$ cat src/rtl/adc_decimator_if.sv
// -----------------------------------------------------------------------------
// adc_decimator_if
// Signal bundle between the ADC front end / trigger logic and the decimator.
//
// Signals (directions seen from the decimator, i.e. the slave modport):
//   adc_data_i      in  10  registered ADC sample, one per clk
//   adc_or_i        in   1  ADC out-of-range flag, aligned with adc_data_i
//   capture_go_i    in   1  capture enable, held high for the whole capture
//   decimate_i      in  16  D, group length L = D+1 samples
//   avg_shift_i     in   3  right shift applied to the group sum (averaging build)
//   max_samples_i   in  32  output-sample limit, 0 = unlimited
//   data_o          out 10  decimated sample
//   data_valid_o    out  1  one-cycle write strobe for data_o
//   or_o            out  1  OR of adc_or_i across the emitted group
//   capture_done_o  out  1  capture stopped on the sample limit
//   sample_count_o  out 32  output samples emitted in current/last capture
//
// Modports: master = ADC/trigger side, slave = decimator.
// -----------------------------------------------------------------------------
interface adc_decimator_if;
   logic [9:0]  adc_data_i;
   logic        adc_or_i;
   logic        capture_go_i;
   logic [15:0] decimate_i;
   logic [2:0]  avg_shift_i;
   logic [31:0] max_samples_i;
   logic [9:0]  data_o;
   logic        data_valid_o;
   logic        or_o;
   logic        capture_done_o;
   logic [31:0] sample_count_o;

   modport master (
      output adc_data_i, adc_or_i, capture_go_i, decimate_i, avg_shift_i, max_samples_i,
      input  data_o, data_valid_o, or_o, capture_done_o, sample_count_o
   );

   modport slave (
      input  adc_data_i, adc_or_i, capture_go_i, decimate_i, avg_shift_i, max_samples_i,
      output data_o, data_valid_o, or_o, capture_done_o, sample_count_o
   );
endinterface

$ cat src/rtl/adc_decimator.sv
// -----------------------------------------------------------------------------
// adc_decimator
// Decimates the ADC sample stream by groups of L = D+1 samples for the
// capture FIFO. A capture starts when capture_go_i rises (configuration is
// latched on that edge, that edge's sample is skipped) and ends when
// capture_go_i drops or when the emitted-sample count reaches max_samples_i.
//
// Group processing, selected by macro DECIMATOR_AVERAGE_EN:
//   defined   : 26-bit sum of all L samples, shifted right by avg_shift,
//               saturated to 10'h3FF
//   undefined : the first sample of each group is emitted
//
// Ports:
//   clk    in  ADC sample clock, rising edge
//   reset  in  asynchronous, active-high reset
//   bus    adc_decimator_if.slave (samples, config, decimated output, status)
// -----------------------------------------------------------------------------
module adc_decimator (
   input  logic           clk,
   input  logic           reset,
   adc_decimator_if.slave bus
);

   typedef enum logic [1:0] {
      IDLE = 2'd0,
      RUN  = 2'd1,
      DONE = 2'd2
   } state_t;

   state_t      state_q, state_d;
   logic [15:0] dec_q, dec_d;
   logic [31:0] max_q, max_d;
   logic [15:0] grp_cnt_q, grp_cnt_d;
   logic        or_acc_q, or_acc_d;
   logic [31:0] count_q, count_d;
   logic [9:0]  data_q, data_d;
   logic        valid_q, valid_d;
   logic        or_q, or_d;

   logic        grp_start;
   logic        grp_end;
   logic        or_now;
   logic [31:0] count_inc;
   logic [9:0]  group_val;

`ifdef DECIMATOR_AVERAGE_EN
   logic [2:0]  shift_q, shift_d;
   logic [25:0] acc_q, acc_d;
   logic [25:0] sum_now;
   logic [25:0] sum_shifted;
`else
   logic [9:0]  first_q, first_d;
   logic        unused_shift;
`endif

   // Group bookkeeping shared by both builds. The sample on the current edge
   // opens a new group when the counter is 0, so stale sticky state is
   // masked off rather than needing a separate clear cycle.
   always_comb begin
      grp_start = (grp_cnt_q == 16'd0);
      grp_end   = (grp_cnt_q == dec_q);
      or_now    = (grp_start ? 1'b0 : or_acc_q) | bus.adc_or_i;
      count_inc = count_q + 32'd1;
   end

`ifdef DECIMATOR_AVERAGE_EN
   always_comb begin
      sum_now     = (grp_start ? 26'd0 : acc_q) + {16'd0, bus.adc_data_i};
      sum_shifted = sum_now >> shift_q;
      group_val   = (|sum_shifted[25:10]) ? 10'h3FF : sum_shifted[9:0];
   end
`else
   always_comb begin
      group_val = grp_start ? bus.adc_data_i : first_q;
   end

   // Shift amount only matters to the averaging build.
   assign unused_shift = ^bus.avg_shift_i;
`endif

   // Next-state and datapath.
   always_comb begin
      // NOTE: every *_d gets a default first so no path leaves it unassigned,
      // which would otherwise infer a latch.
      state_d   = state_q;
      dec_d     = dec_q;
      max_d     = max_q;
      grp_cnt_d = grp_cnt_q;
      or_acc_d  = or_acc_q;
      count_d   = count_q;
      data_d    = data_q;
      valid_d   = 1'b0;
      or_d      = or_q;
`ifdef DECIMATOR_AVERAGE_EN
      shift_d   = shift_q;
      acc_d     = acc_q;
`else
      first_d   = first_q;
`endif

      case (state_q)
         IDLE: begin
            if (bus.capture_go_i) begin
               // Latch the configuration; this edge's sample is not consumed.
               state_d   = RUN;
               dec_d     = bus.decimate_i;
               max_d     = bus.max_samples_i;
               grp_cnt_d = 16'd0;
               or_acc_d  = 1'b0;
               count_d   = 32'd0;
`ifdef DECIMATOR_AVERAGE_EN
               shift_d   = bus.avg_shift_i;
               acc_d     = 26'd0;
`endif
            end
         end

         RUN: begin
            // One sample consumed every edge, including the edge on which
            // capture_go_i is seen low, so a group completing there is emitted.
            or_acc_d = or_now;
`ifdef DECIMATOR_AVERAGE_EN
            acc_d    = sum_now;
`else
            first_d  = group_val;
`endif
            if (grp_end) begin
               grp_cnt_d = 16'd0;
               valid_d   = 1'b1;
               data_d    = group_val;
               or_d      = or_now;
               count_d   = count_inc;
            end else begin
               grp_cnt_d = grp_cnt_q + 16'd1;
            end

            // Reaching the limit wins over a simultaneous go drop; DONE then
            // falls back to IDLE on the next edge anyway.
            if (grp_end && (max_q != 32'd0) && (count_inc == max_q)) begin
               state_d = DONE;
            end else if (!bus.capture_go_i) begin
               state_d = IDLE;
            end
         end

         DONE: begin
            if (!bus.capture_go_i) begin
               state_d = IDLE;
            end
         end

         default: state_d = IDLE;
      endcase
   end

   // NOTE: sequential state uses non-blocking assignments only, so every flop
   // samples the pre-edge values regardless of statement order.
   always_ff @(posedge clk or posedge reset) begin
      if (reset) begin
         state_q   <= IDLE;
         dec_q     <= 16'd0;
         max_q     <= 32'd0;
         grp_cnt_q <= 16'd0;
         or_acc_q  <= 1'b0;
         count_q   <= 32'd0;
         data_q    <= 10'd0;
         valid_q   <= 1'b0;
         or_q      <= 1'b0;
`ifdef DECIMATOR_AVERAGE_EN
         shift_q   <= 3'd0;
         acc_q     <= 26'd0;
`else
         first_q   <= 10'd0;
`endif
      end else begin
         state_q   <= state_d;
         dec_q     <= dec_d;
         max_q     <= max_d;
         grp_cnt_q <= grp_cnt_d;
         or_acc_q  <= or_acc_d;
         count_q   <= count_d;
         data_q    <= data_d;
         valid_q   <= valid_d;
         or_q      <= or_d;
`ifdef DECIMATOR_AVERAGE_EN
         shift_q   <= shift_d;
         acc_q     <= acc_d;
`else
         first_q   <= first_d;
`endif
      end
   end

   assign bus.data_o         = data_q;
   assign bus.data_valid_o   = valid_q;
   assign bus.or_o           = or_q;
   assign bus.capture_done_o = (state_q == DONE);
   assign bus.sample_count_o = count_q;

endmodule

$ cat src/flat_wrapper.sv
// flat-port wrapper written by rule: the top's interface ports become plain ports
module adc_decimator_flat 
  (clk, reset, bus_adc_data_i, bus_adc_or_i, bus_capture_go_i, bus_decimate_i, bus_avg_shift_i, bus_max_samples_i, bus_data_o, bus_data_valid_o, bus_or_o, bus_capture_done_o, bus_sample_count_o);
  adc_decimator_if bus_i ();
  input  logic clk;
  input  logic reset;
  input wire logic [$bits(bus_i.adc_data_i)-1:0] bus_adc_data_i;
  input wire logic [$bits(bus_i.adc_or_i)-1:0] bus_adc_or_i;
  input wire logic [$bits(bus_i.capture_go_i)-1:0] bus_capture_go_i;
  input wire logic [$bits(bus_i.decimate_i)-1:0] bus_decimate_i;
  input wire logic [$bits(bus_i.avg_shift_i)-1:0] bus_avg_shift_i;
  input wire logic [$bits(bus_i.max_samples_i)-1:0] bus_max_samples_i;
  output wire logic [$bits(bus_i.data_o)-1:0] bus_data_o;
  output wire logic [$bits(bus_i.data_valid_o)-1:0] bus_data_valid_o;
  output wire logic [$bits(bus_i.or_o)-1:0] bus_or_o;
  output wire logic [$bits(bus_i.capture_done_o)-1:0] bus_capture_done_o;
  output wire logic [$bits(bus_i.sample_count_o)-1:0] bus_sample_count_o;
  assign bus_i.adc_data_i = bus_adc_data_i;
  assign bus_i.adc_or_i = bus_adc_or_i;
  assign bus_i.capture_go_i = bus_capture_go_i;
  assign bus_i.decimate_i = bus_decimate_i;
  assign bus_i.avg_shift_i = bus_avg_shift_i;
  assign bus_i.max_samples_i = bus_max_samples_i;
  assign bus_data_o = bus_i.data_o;
  assign bus_data_valid_o = bus_i.data_valid_o;
  assign bus_or_o = bus_i.or_o;
  assign bus_capture_done_o = bus_i.capture_done_o;
  assign bus_sample_count_o = bus_i.sample_count_o;
  adc_decimator u_core (.clk(clk), .reset(reset), .bus(bus_i));
endmodule
$ cat config.mk
export PLATFORM = ihp-sg13g2
export DESIGN_NAME = adc_decimator_flat
export DESIGN_NICKNAME = d
export VERILOG_FILES = /design/src/rtl/adc_decimator_if.sv /design/src/rtl/adc_decimator.sv /design/src/flat_wrapper.sv
export SDC_FILE = /design/constraint.sdc
export NUM_CORES = 1
export LEC_CHECK = 0
export BUFFER_PORTS_ARGS = -buffer_cell sg13g2_buf_2
export CAP_MARGIN = 40
export CORE_AREA = 24 24 170 173
export CTS_CLUSTER_SIZE = 4
export DETAILED_ROUTE_END_ITERATION = 7
export DIE_AREA = 0 0 194 197
export HOLD_SLACK_MARGIN = 0.03
export PLACE_DENSITY = 0.84
export SLEW_MARGIN = 20
export SYNTH_ARGS = -nofsm -noshare
export SYNTH_HDL_FRONTEND = slang
export SYNTH_SLANG_ARGS = --single-unit
$ cat constraint.sdc
create_clock -name clk -period 7.25 [get_ports clk]
set_clock_uncertainty 0.15 [all_clocks]
set_input_delay 0.3625 -clock clk [delete_from_list [all_inputs] [get_ports clk]]
set_output_delay 0.3625 -clock clk [all_outputs]
set_load 0.03 [all_outputs]
* Word level (Yosys, flattened, before mapping)
Cells that the tools add are included.
** Word-level totals
- Register bits :: 121
- Latch bits :: 0
- Bits in writable memories :: 0
- ROM bits :: 0
- Input bits :: 65
- Output and inout port bits :: 45
- Logic and storage cells :: 45
- Memories kept :: 0
** Cells by class
- $add $sub $neg :: 2
- Multiply operators :: 0
- Div/mod/pow operators :: 0
- Order comparisons :: 0
- Eq/ne operators :: 6
- Shift-type cells :: 0
- Multiplexer cells :: 16
- Bitwise logic cells :: 1
- Reductions and logical operators :: 10
** Operators by type and width (count)
- $mux W32 :: 2
- $pmux W32 S2 :: 1
- $add A32 B1 Y32 const B :: 1
- $eq A32 B32 Y1 :: 1
- $mux W16 :: 2
- $pmux W16 S2 :: 1
- $reduce_bool A32 Y1 :: 1
- $add A16 B1 Y16 const B :: 1
- $eq A16 B16 Y1 :: 1
- $logic_not A16 Y1 :: 1
- $mux W10 :: 1
- $mux W2 :: 3
- $pmux W2 S3 :: 1
- $reduce_and A2 Y1 :: 3
- $mux W1 :: 4
- $reduce_and A3 Y1 :: 1
- $eq A2 B1 Y1 const B :: 1
- $eq A2 B2 Y1 const B :: 1
- $logic_and A1 B1 Y1 :: 2
- $logic_not A2 Y1 :: 1
- $ne A2 B1 Y1 const B :: 1
- $ne A2 B2 Y1 const B :: 1
- $pmux W1 S2 :: 1
- $reduce_bool A2 Y1 :: 1
- $or A1 B1 Y1 :: 1

* Depth between registers and ports, before layout
Gate-level depths: netlist of the first run.
- Depth in word-level cells :: 5
- Gate-level depth with buffers :: 12
- Gate-level depth less buffers :: 8

* Worst setup path before layout of the first run
OpenSTA, ideal clock, no wires.
- Kind :: reg-to-reg
- From :: reg u_core.count_q[9], in the netlist u_core.bus.sample_count_o[9]
- To :: reg u_core.state_q[1]
- Setup time :: 0.117 ns
- Arrival time :: 1.871 ns
- Data required time :: 6.983 ns
- Setup slack :: 5.112 ns
- Stages on the path, launching flop included :: 11
- Cells stage by stage :: dfrbpq_1 -> buf_16 -> nand3_1 -> or4_1 -> buf_4 -> nor4_2 -> mux2_1 -> a221oi_1 -> and4_1 -> and4_1 -> a21o_1
** On the way
- Longest elaborated chain between the ends :: 5
** RTL lines
- start, declared :: line adc_decimator.sv:35 : logic [31:0] count_q, count_d;
- start signal, assigned :: line adc_decimator.sv:181 : count_q <= count_d;
- $add A32 B1 Y32 :: line adc_decimator.sv:63 : count_inc = count_q + 32'd1;
- $eq A32 B32 Y1 :: line adc_decimator.sv:139 : if (grp_end && (max_q != 32'd0) && (count_inc == max_q)) begin
- $logic_and A1 B1 Y1 :: line adc_decimator.sv:139
- $mux W2 :: line adc_decimator.sv:139
- $pmux W2 S3 :: line adc_decimator.sv:101 : case (state_q)
- end signal, assigned :: line adc_decimator.sv:176 : state_q <= state_d;
- end, declared :: line adc_decimator.sv:30 : state_t state_q, state_d;
No other way between the ends.
A chain may end at the register's enable or synchronous reset.

* Worst setup path after layout of the first run
- From :: reg u_core.grp_cnt_q[10]
- To :: reg u_core.count_q[14], in the netlist u_core.bus.sample_count_o[14]
** On the way
- Longest elaborated chain between the ends :: 3
** RTL lines
- start, declared :: line adc_decimator.sv:33 : logic [15:0] grp_cnt_q, grp_cnt_d;
- start signal, assigned :: line adc_decimator.sv:179 : grp_cnt_q <= grp_cnt_d;
- $eq A16 B16 Y1 :: line adc_decimator.sv:61 : grp_end = (grp_cnt_q == dec_q);
- $ne A2 B1 Y1 (no source line)
- $reduce_and A3 Y1 (no source line)
No other way between the ends.

==> key figures, run 1 <==
Outcome
  – Status: finished with violations
  – Failing checks: fanout limit

Logic synthesis
  – Most frequent cell after synthesis: dfrbpq_1
  – Syn Std Cell Area: 12500 µm²
  – Synth unique cells: 33
  – Sequential fraction of the synthesis area: 47.4%
  – Largest area contributor in the netlist: dfrbpq_1
  – Most used DFF post-synth: dfrbpq_1
  – Syn nets: 797
  – Synth cell count leaders: 121 x dfrbpq_1, 100 x o21ai_1, 76 x mux2_1, 53 x nand2_1, 46 x nor2_1
  – Largest cells by area after synthesis: dfrbpq_1 47%, mux2_1 11%, o21ai_1 7.2%, xnor2_1 3.1%, nand2_1 3.1%
  – Ys Warns: 1
  – Syn avg cell area: 17.1 µm²
  – Cells after synthesis: 732
  – Post-synth top area share: 47.4%
  – Seq cells post-synth: 121

Worst setup path
  – Kind of critical path: flop to flop
  – Crit path capture type: flop
  – Worst-case reg-to-reg path depth: 10
  – Worst path cell trace: xnor2_1 > nand4_1 > nor4_1 > nand2_2 > inv_1 > nor2_1 > buf_1 > buf_1 > o21ai_1 > o21ai_1
  – CP startpoint kind: flop
  – WP data arrival: 2.61 ns
  – WP data required: 7.34 ns
  – CP peak stage delay: 0.51 ns
  – Slowest-stage cell, CP: nor4_1
  – CP max FO: 8

Clocking
  – Hold_buf cts: 21
  – # clock sinks: 121
  – Max clock buf depth: 3
  – CTS tree: built
  – Clock Latency Late Sink: 0.37 ns
  – Post-CTS Setup Bufs: 0
  – H-tree levels: 5
  – CTS root buffer: buf_8
  – CTS Buf Count: 49
  – Clock-pin transition on the worst setup and hold timing paths: 0.03 ns
  – Post-CTS sizing: 0

Hold path
  – Hold Path Cell Cnt: 2
  – HP Class: input pin to flop

Power and ir drop
  – Net Switching: 0.378 mW
  – Pwr/cell area: 137 nW/µm²
  – Register share of total power: 48.3%
  – Pint: 1.74 mW
  – P_leak: 476 nW
  – Clock share of power: 43.2%
  – Combinational share of power: 8.5%
  – Switching part of the total: 17.8%
  – Peak supply drop: 2.20 mV

GRT
  – Overflow after GRT: 0
  – Initial antenna violation count: 0
  – Global-route wire length before repair: 42200 µm
  – Vias in the first global route: 6119
  – Largest net degree at the start of global routing: 17
  – GRT Resource Usage Total: 9.55%

Finish
  – Layout area overhead: 23.6%
  – ANT cells: 0
  – Final nets: 984
  – Finished Cell Area: 15500 µm²
  – Share of cells above drive strength 1: 17.6%
  – Final std cells w/o fill: 924

Detailed routing
  – DR iter-0 viols: 416
  – Drc violations: 0
  – Iteration count of the initial detailed-routing pass: 5
  – Vias: 6178
  – Routed Wire Length: 28100 µm
  – WL/cell: 30.4 µm
  – Vias/cell: 6.69
  – Final antenna-violating net count: 0

STA
  – Fin crit share: 34.8%
  – Fin crit period: 2.52 ns
  – Peak Freq: 396 MHz
  – Final Hold Viols: 0
  – Max transition margin: 77.4%
  – Slew Limit Fails: 0
  – Setup TNS: 0 ns
  – Final setup viols: 0
  – Measured slew at the worst slew-check pin: 0.568 ns
  – Max-fanout violation count: 1
  – Worst hold slack: 0.0435 ns
  – RSZ-0062 raised after global routing: no

Floorplanning
  – # rows: 38
  – Height of the chip: 197 µm
  – Core area: 21000 µm²
  – Die ar.: 38200 µm²
  – Tapcells: 0
  – Initial Util: 59.7%
  – Io pins: 110
  – Die width: 194 µm

Placement
  – GPL Wtd Cong: 0.520
  – Placed cell area: 13200 µm²
  – IO Port Bufs: 106
  – Inst Count DP: 825
  – Dpl hpwl: 20400 µm

Job
  – Max Cap Viol: 0
[area by class of cell]
class | count | area, µm²
Clock buffer | 49 | 1500
Fill cell | 856 | 5490
Timing Repair Buffer | 208 | 2090
Inverter | 19 | 103
Multi-Input combinational cell | 520 | 5810
Sequential cell | 121 | 5930
Clock inverter | 7 | 38.1
[power by group through the flow]
stage                     combinational (mW)  sequential (mW)  clock (mW)
after CTS                              0.171             1.03       0.918
after detailed placement               0.162             1.03           0
final                                  0.180             1.03       0.917
after floorplan                        0.127             1.02           0
after global placement                 0.154             1.03           0
after global routing                   0.195             1.03       0.954
[cells by family after synthesis]
| group | Yosys count | share of synthesized area [%] |
|---|---|---|
| AO/OA/AOI/OAI | 145 | 11.0 |
| AND/OR/NAND/NOR | 254 | 19.1 |
| XOR/XNOR | 45 | 5.22 |
| multiplexers | 76 | 11.0 |
| flip-flops | 121 | 47.4 |
| buffers and inverters | 91 | 6.25 |
[sequential cells by signal, indices dropped and copies added (netlist names), 2 cells and up]
name,count
u_core.bus.data_o,10
u_core.bus.sample_count_o,32
u_core.dec_q,16
u_core.first_q,10
u_core.grp_cnt_q,16
u_core.max_q,32
u_core.state_q,2
[final timing paths]
| path | from | end | slack, ns |
|---|---|---|---|
| worst max-delay path | u_core.grp_cnt_q[10]$_DFFE_PP0P_ | u_core.bus.sample_count_o[14]$_DFFE_PP0P_ | 4.73 |
| max in group asynchronous | reset | u_core.max_q[8]$_DFFE_PP0P_ | 5.80 |
| min in group asynchronous | reset | u_core.dec_q[12]$_DFFE_PP0P_ | 0.15 |
| worst min register to register | u_core.or_acc_q$_DFFE_PP0P_ | u_core.or_acc_q$_DFFE_PP0P_ | 0.15 |
| worst min-delay path | bus_max_samples_i[25] | u_core.max_q[25]$_DFFE_PP0P_ | 0.04 |
| worst max register to register | u_core.grp_cnt_q[10]$_DFFE_PP0P_ | u_core.bus.sample_count_o[14]$_DFFE_PP0P_ | 4.73 |
[worst max-delay path: cells and delay by family (launching register included)]
kind | cells | cell delay, ns
AOI/OAI and AO/OA | 2 | 0.21
buffers and inverters | 3 | 0.58
and+or+nand+nor | 4 | 1.06
DFF | 1 | 0.27
xor gates and xnor gates | 1 | 0.13
[stage by stage]
stage / util (%) / power (mW) / worst slack [ns]
after global placement: 63.1 / 1.18 / 4.84
after global routing: 73.8 / 2.18 / 4.48
after CTS: 72.1 / 2.11 / 4.72
after detailed placement: 63.1 / 1.19 / 4.73
after floorplan: - / 1.15 / 4.46
final: 73.8 / 2.12 / 4.73
[per-layer routing]
layer   global-route usage [%]  vias to the layer above  wire [µm]
Metal5                       0                        -          0
Metal1                       -                     3038          -
Metal4                   0.196                        0       1470
Metal3                    14.2                      280      11800
Metal2                    24.9                     2860      14800
[placed cells by master (no fill, tap or decap), drive strengths merged, types with 26 or more instances in the layout]
cell type / instances
nor2: 46
dlygate4sd3: 43
a21oi: 26
mux2: 76
o21ai: 100
xnor2: 27
inv: 26
nand2: 54
dfrbpq: 121
nand3: 26
buf: 214
(Power assumes the default switching activity.)
==> run 2: changes to the inputs <==
- CORE_AREA: 24 24 170 173 -> 24 24 172 175
- DIE_AREA: 0 0 194 197 -> 0 0 196 199
- PLACE_DENSITY: 0.84 -> 0.82
- clock period: 7.25 -> 2.45 ns (I/O delays scaled with it)
==> run 2 against run 1 <==
The run still ends with fanout limit unresolved. Fmax grew 12%. Sequential share of layout area shrank 0.85 points. Worst setup slack lost 4.5 ns. Non-clock buffer count grew 25. Worst hold slack gained 0.10 ns. Total power grew to 3.0 times the previous value. Die area grew 2.1%. Core utilization shrank 1.2 points. Highest routed layer unchanged.
==> key figures, run 2 (synthesis gave the netlist of run 1 again) <==
Detailed routing
  – Vias/cell: 6.58
  – Drc violations: 0
  – Routed Wire Length: 28100 µm
  – WL/cell: 29.6 µm
  – Vias: 6241
  – Final antenna-violating net count: 0
  – Iteration count of the initial detailed-routing pass: 5
  – DR iter-0 viols: 465

Floorplanning
  – Tapcells: 0
  – Initial Util: 57.4%
  – Die width: 196 µm
  – Die ar.: 39000 µm²
  – Core area: 21800 µm²
  – Io pins: 110
  – Height of the chip: 199 µm
  – # rows: 39

Worst setup path
  – WP data required: 2.55 ns
  – CP max FO: 8
  – CP startpoint kind: flop
  – Crit path capture type: flop
  – Kind of critical path: flop to flop
  – WP data arrival: 2.34 ns

GRT
  – GRT Resource Usage Total: 9.55%
  – Largest net degree at the start of global routing: 17
  – Initial antenna violation count: 0
  – Global-route wire length before repair: 43500 µm
  – Overflow after GRT: 0
  – Vias in the first global route: 6263

Finish
  – Final std cells w/o fill: 949
  – Commonest non-fill, non-tap cell in the layout: dfrbpq_1
  – Final nets: 1009
  – Layout area overhead: 26.4%
  – ANT cells: 0
  – Commonest non-fill, non-tap cells in the layout: 121 x dfrbpq_1, 108 x buf_2, 100 x o21ai_1
  – Share of cells above drive strength 1: 17.5%

Placement
  – IO Port Bufs: 106
  – GPL Wtd Cong: 0.534
  – Inst Count DP: 832
  – Dpl hpwl: 20400 µm

Clocking
  – Hold_buf cts: 61
  – CTS Buf Count: 49
  – # clock sinks: 121
  – Max clock buf depth: 3
  – Post-CTS Setup Bufs: 0
  – Clock-pin transition on the worst setup and hold timing paths: 0.03 ns
  – Clock Latency Late Sink: 0.37 ns
  – CTS tree: built
  – Post-CTS sizing: 0
  – H-tree levels: 5
  – CTS root buffer: buf_8

Power and ir drop
  – Peak supply drop: 16.5 mV
  – Pwr/cell area: 399 nW/µm²
  – P_leak: 507 nW

STA
  – Slew Limit Fails: 0
  – Fin crit period: 2.25 ns
  – Final setup viols: 0
  – Max-fanout violation count: 1
  – Max transition margin: 85.3%
  – Final Hold Viols: 0
  – Measured slew at the worst slew-check pin: 0.370 ns
  – Peak Freq: 445 MHz
  – Fin crit share: 91.7%
  – RSZ-0062 raised after global routing: no
  – Setup TNS: 0 ns

Hold path
  – HP Class: input pin to flop

Outcome
  – Status: finished with violations
  – Failing checks: fanout limit

Job
  – Max Cap Viol: 0
==> run 2: cell types whose count changed in the layout (fill, tap and decap cells not counted), sizes merged <==
| cell | change |
|---|---|
| buf | +7 |
| dlygate4sd3 | +18 |
==> run 2: stage by stage <==
step / area [µm²] / util [%] / setup WS [ns] / total power [mW] / hold WS [ns]
floorplan: 12500 / - / 0.312 / 3.38 / 0.0681
global placement: 13300 / 61.0 / 0.317 / 3.50 / 0.122
detailed placement: 13300 / 61.0 / 0.249 / 3.53 / 0.137
CTS: 15800 / 72.6 / 0.202 / 6.31 / 0.128
global route: 15800 / 72.6 / 0.00219 / 6.48 / 0.136
finish: 15800 / 72.6 / 0.204 / 6.31 / 0.144
==> run 2: power breakdown <==
part           switching (mW)  internal (mW)
Combinational           0.228          0.323
Clock                   0.781           1.94
Sequential              0.119           2.91
==> run 2: critical path, stage by stage (launching register included) <==
cell and delay, ns:
dfrbpq_1 0.26, nand3_1 0.26, or4_1 0.38, nor4_1 0.30, xor2_1 0.16, mux2_1 0.15
nor4_1 0.16, and4_1 0.20, a21o_1 0.12
==> run 2: cell type report <==
class	count	area (µm²)
clock buffers	49	1500
multi-input cells	520	5810
fillers	933	5970
flip-flops and latches	121	5930
clock inverters	7	38.1
repair buffers	233	2440
inverters	19	105
==> run 2: routing by layer <==
metal,track usage [%],share of wire (%),wire (µm),up-vias
Metal1,-,-,-,3081
Metal2,24.6,52,14500,2913
Metal3,14.4,43,12200,247
Metal4,0.413,5.0,1390,0
Metal5,0,0,0,-
==> run 2: path summary, 6_finish.rpt <==
kind / start / end / slack (ns) / cells after the start
max reg2reg: u_core.bus.sample_count_o[4]$_DFFE_PP0P_ / u_core.state_q[1]$_DFFE_PP0P_ / 0.20 / 8
min in group asynchronous: reset / u_core.dec_q[5]$_DFFE_PP0P_ / 0.25 / 3
min: bus_max_samples_i[23] / u_core.max_q[23]$_DFFE_PP0P_ / 0.14 / 4
min reg2reg: u_core.or_acc_q$_DFFE_PP0P_ / u_core.or_acc_q$_DFFE_PP0P_ / 0.16 / 2
max: u_core.bus.sample_count_o[4]$_DFFE_PP0P_ / u_core.state_q[1]$_DFFE_PP0P_ / 0.20 / 8
max in group asynchronous: reset / u_core.first_q[2]$_DFFE_PP0P_ / 1.12 / 6
==> run 3: changes to the inputs <==
- clock period: 2.45 -> 2.3 ns (I/O delays scaled with it)
==> run 3 against run 2 <==
The flow still finishes with violations (fanout limit). Largest cell class unchanged. Core utilization grew 0.23 points. Largest power group unchanged. Clock power rose by 6%. Register-to-register slack got worse by 0.08 ns. Via count is 0.27% lower.
==> key figures, run 3 (synthesis gave the netlist of run 1 again) <==
STA
  – Peak Freq: 460 MHz
  – Max transition margin: 86.3%
  – Measured slew at the worst slew-check pin: 0.344 ns
  – Fin crit share: 94.6%
  – Fin crit period: 2.17 ns
  – Final setup viols: 0
  – Setup TNS: 0 ns
  – Slew Limit Fails: 0
  – RSZ-0062 raised after global routing: no
  – Max-fanout violation count: 1
  – Final Hold Viols: 0

Placement
  – Placed cell area: 13300 µm²
  – IO Port Bufs: 106
  – GPL Wtd Cong: 0.532
  – Dpl hpwl: 20000 µm
  – Inst Count DP: 835

Worst setup path
  – Worst Path Buf+Inv: 0
  – Slowest-stage cell, CP: nor4_2
  – CP max FO: 5
  – Most used cell, CP: a21o_1
  – WP data required: 2.39 ns
  – Delay-heaviest family, CP: simple AND/OR/NAND/NOR gates
  – Kind of critical path: flop to flop
  – CP startpoint kind: flop
  – CP peak stage delay: 0.35 ns
  – Worst path cell trace: nand3_1 > nor4_2 > and3_1 > mux2_1 > a21o_1 > nor4_1 > and4_1 > a21o_1
  – Crit path capture type: flop
  – WP data arrival: 2.27 ns

Clocking
  – CTS tree: built
  – Clock-pin transition on the worst setup and hold timing paths: 0.02 ns
  – # clock sinks: 121
  – CTS root buffer: buf_8
  – Clock Latency Late Sink: 0.36 ns
  – CTS Buf Count: 49
  – H-tree levels: 5
  – Max clock buf depth: 3

Power and ir drop
  – Clock share of power: 43.2%
  – Peak supply drop: 6.95 mV
  – P_leak: 512 nW
  – Register share of total power: 48.1%
  – Pwr/cell area: 422 nW/µm²
  – Pint: 5.52 mW
  – Net Switching: 1.19 mW
  – Combinational share of power: 8.7%
  – Switching part of the total: 17.7%

GRT
  – Vias in the first global route: 6344
  – GRT Resource Usage Total: 9.46%
  – Global-route wire length before repair: 43100 µm
  – Overflow after GRT: 0
  – Largest net degree at the start of global routing: 17
  – Initial antenna violation count: 0

Floorplanning
  – Initial Util: 57.4%
  – Io pins: 110
  – # rows: 39
  – Tapcells: 0
  – Height of the chip: 199 µm
  – Die ar.: 39000 µm²
  – Die width: 196 µm
  – Core area: 21800 µm²

Detailed routing
  – Vias/cell: 6.53
  – WL/cell: 29.0 µm
  – Vias: 6224
  – Iteration count of the initial detailed-routing pass: 4
  – Final antenna-violating net count: 0
  – Drc violations: 0
  – DR iter-0 viols: 609
  – Routed Wire Length: 27600 µm

Outcome
  – Failing checks: fanout limit
  – Status: finished with violations

Finish
  – Share of cells above drive strength 1: 17.8%
  – ANT cells: 0
  – Final nets: 1013
  – Commonest non-fill, non-tap cell in the layout: dfrbpq_1
  – Commonest non-fill, non-tap cells in the layout: 121 x dfrbpq_1, 110 x buf_2, 100 x o21ai_1
  – Final std cells w/o fill: 953
  – Layout area overhead: 26.8%
  – Finished Cell Area: 15900 µm²

Hold path
  – HP Class: input pin to flop

Job
  – Max Cap Viol: 0
==> run 3: changes by cell type in the layout (fill, tap and decap cells not counted), sizes merged <==
cell,change
buf,+4
==> run 3: worst register-to-register path, stage by stage (launching register included) <==
cell and delay, ns:
dfrbpq_1 0.24, nand3_1 0.25, nor4_2 0.35, and3_1 0.28, mux2_1 0.19, a21o_1 0.11, nor4_1 0.17, and4_1 0.20
a21o_1 0.11
==> run 3: final cells by class <==
class,instances,area [µm²]
sequential,121,5930
fill,892,5920
multi-input combinational,520,5820
timing repair buffer,237,2480
clock buffer,49,1500
inverter,19,105
clock inverter,7,38.1
==> run 3: metal layers <==
| metal | global-route usage [%] | up-vias | wire, µm | part of all wire (%) |
|---|---|---|---|---|
| Metal1 | - | 3096 | - | - |
| Metal2 | 24.1 | 2834 | 13900 | 50 |
| Metal3 | 14.6 | 292 | 12200 | 44 |
| Metal4 | 0.378 | 2 | 1520 | 5.5 |
| Metal5 | 0 | - | 3 | 0.011 |
==> run 3: final timing paths <==
kind                                                       to  depth (start not counted)  slack, ns                                       from
worst min register to register    u_core.bus.or_o$_DFFE_PP0P_                          2       0.15                u_core.bus.or_o$_DFFE_PP0P_
worst max register to register  u_core.state_q[1]$_DFFE_PP0P_                          8       0.13  u_core.bus.sample_count_o[10]$_DFFE_PP0P_
worst max-delay path            u_core.state_q[1]$_DFFE_PP0P_                          8       0.13  u_core.bus.sample_count_o[10]$_DFFE_PP0P_
max in group asynchronous        u_core.max_q[10]$_DFFE_PP0P_                          6       1.09                                      reset
min in group asynchronous         u_core.dec_q[5]$_DFFE_PP0P_                          3       0.20                                      reset
worst min-delay path             u_core.max_q[20]$_DFFE_PP0P_                          4       0.14                      bus_max_samples_i[20]
==> run 3: power groups by stage <==
stage | clock (mW) | combinational (mW) | sequential, mW
after floorplan | 0 | 0.399 | 3.20
after global placement | 0 | 0.491 | 3.24
after detailed placement | 0 | 0.512 | 3.25
after CTS | 2.90 | 0.582 | 3.23
after global routing | 3.03 | 0.634 | 3.25
final | 2.89 | 0.584 | 3.23
==> run 3: metrics by stage <==
stage | hold slack [ns] | setup WS (ns) | power (mW) | util (%)
after detailed placement | 0.137 | 0.143 | 3.76 | 61.1
after CTS | 0.127 | 0.121 | 6.71 | 72.8
after global placement | 0.124 | 0.239 | 3.73 | 61.1
after global routing | 0.127 | 0.0282 | 6.91 | 72.8
after floorplan | 0.0606 | 0.162 | 3.60 | -
final | 0.141 | 0.125 | 6.71 | 72.8
==> run 3: repair_timing <==
| action | 4_1_cts | 5_1_grt |
|---|---|---|
| setup buffers | 0 | 1 |
| gates resized for setup | 0 | 1 |
| endpoints found under the setup margin | 0 | 6 |
| hold buffers | 61 | 0 |
| endpoints found under the hold margin | 82 | 0 |
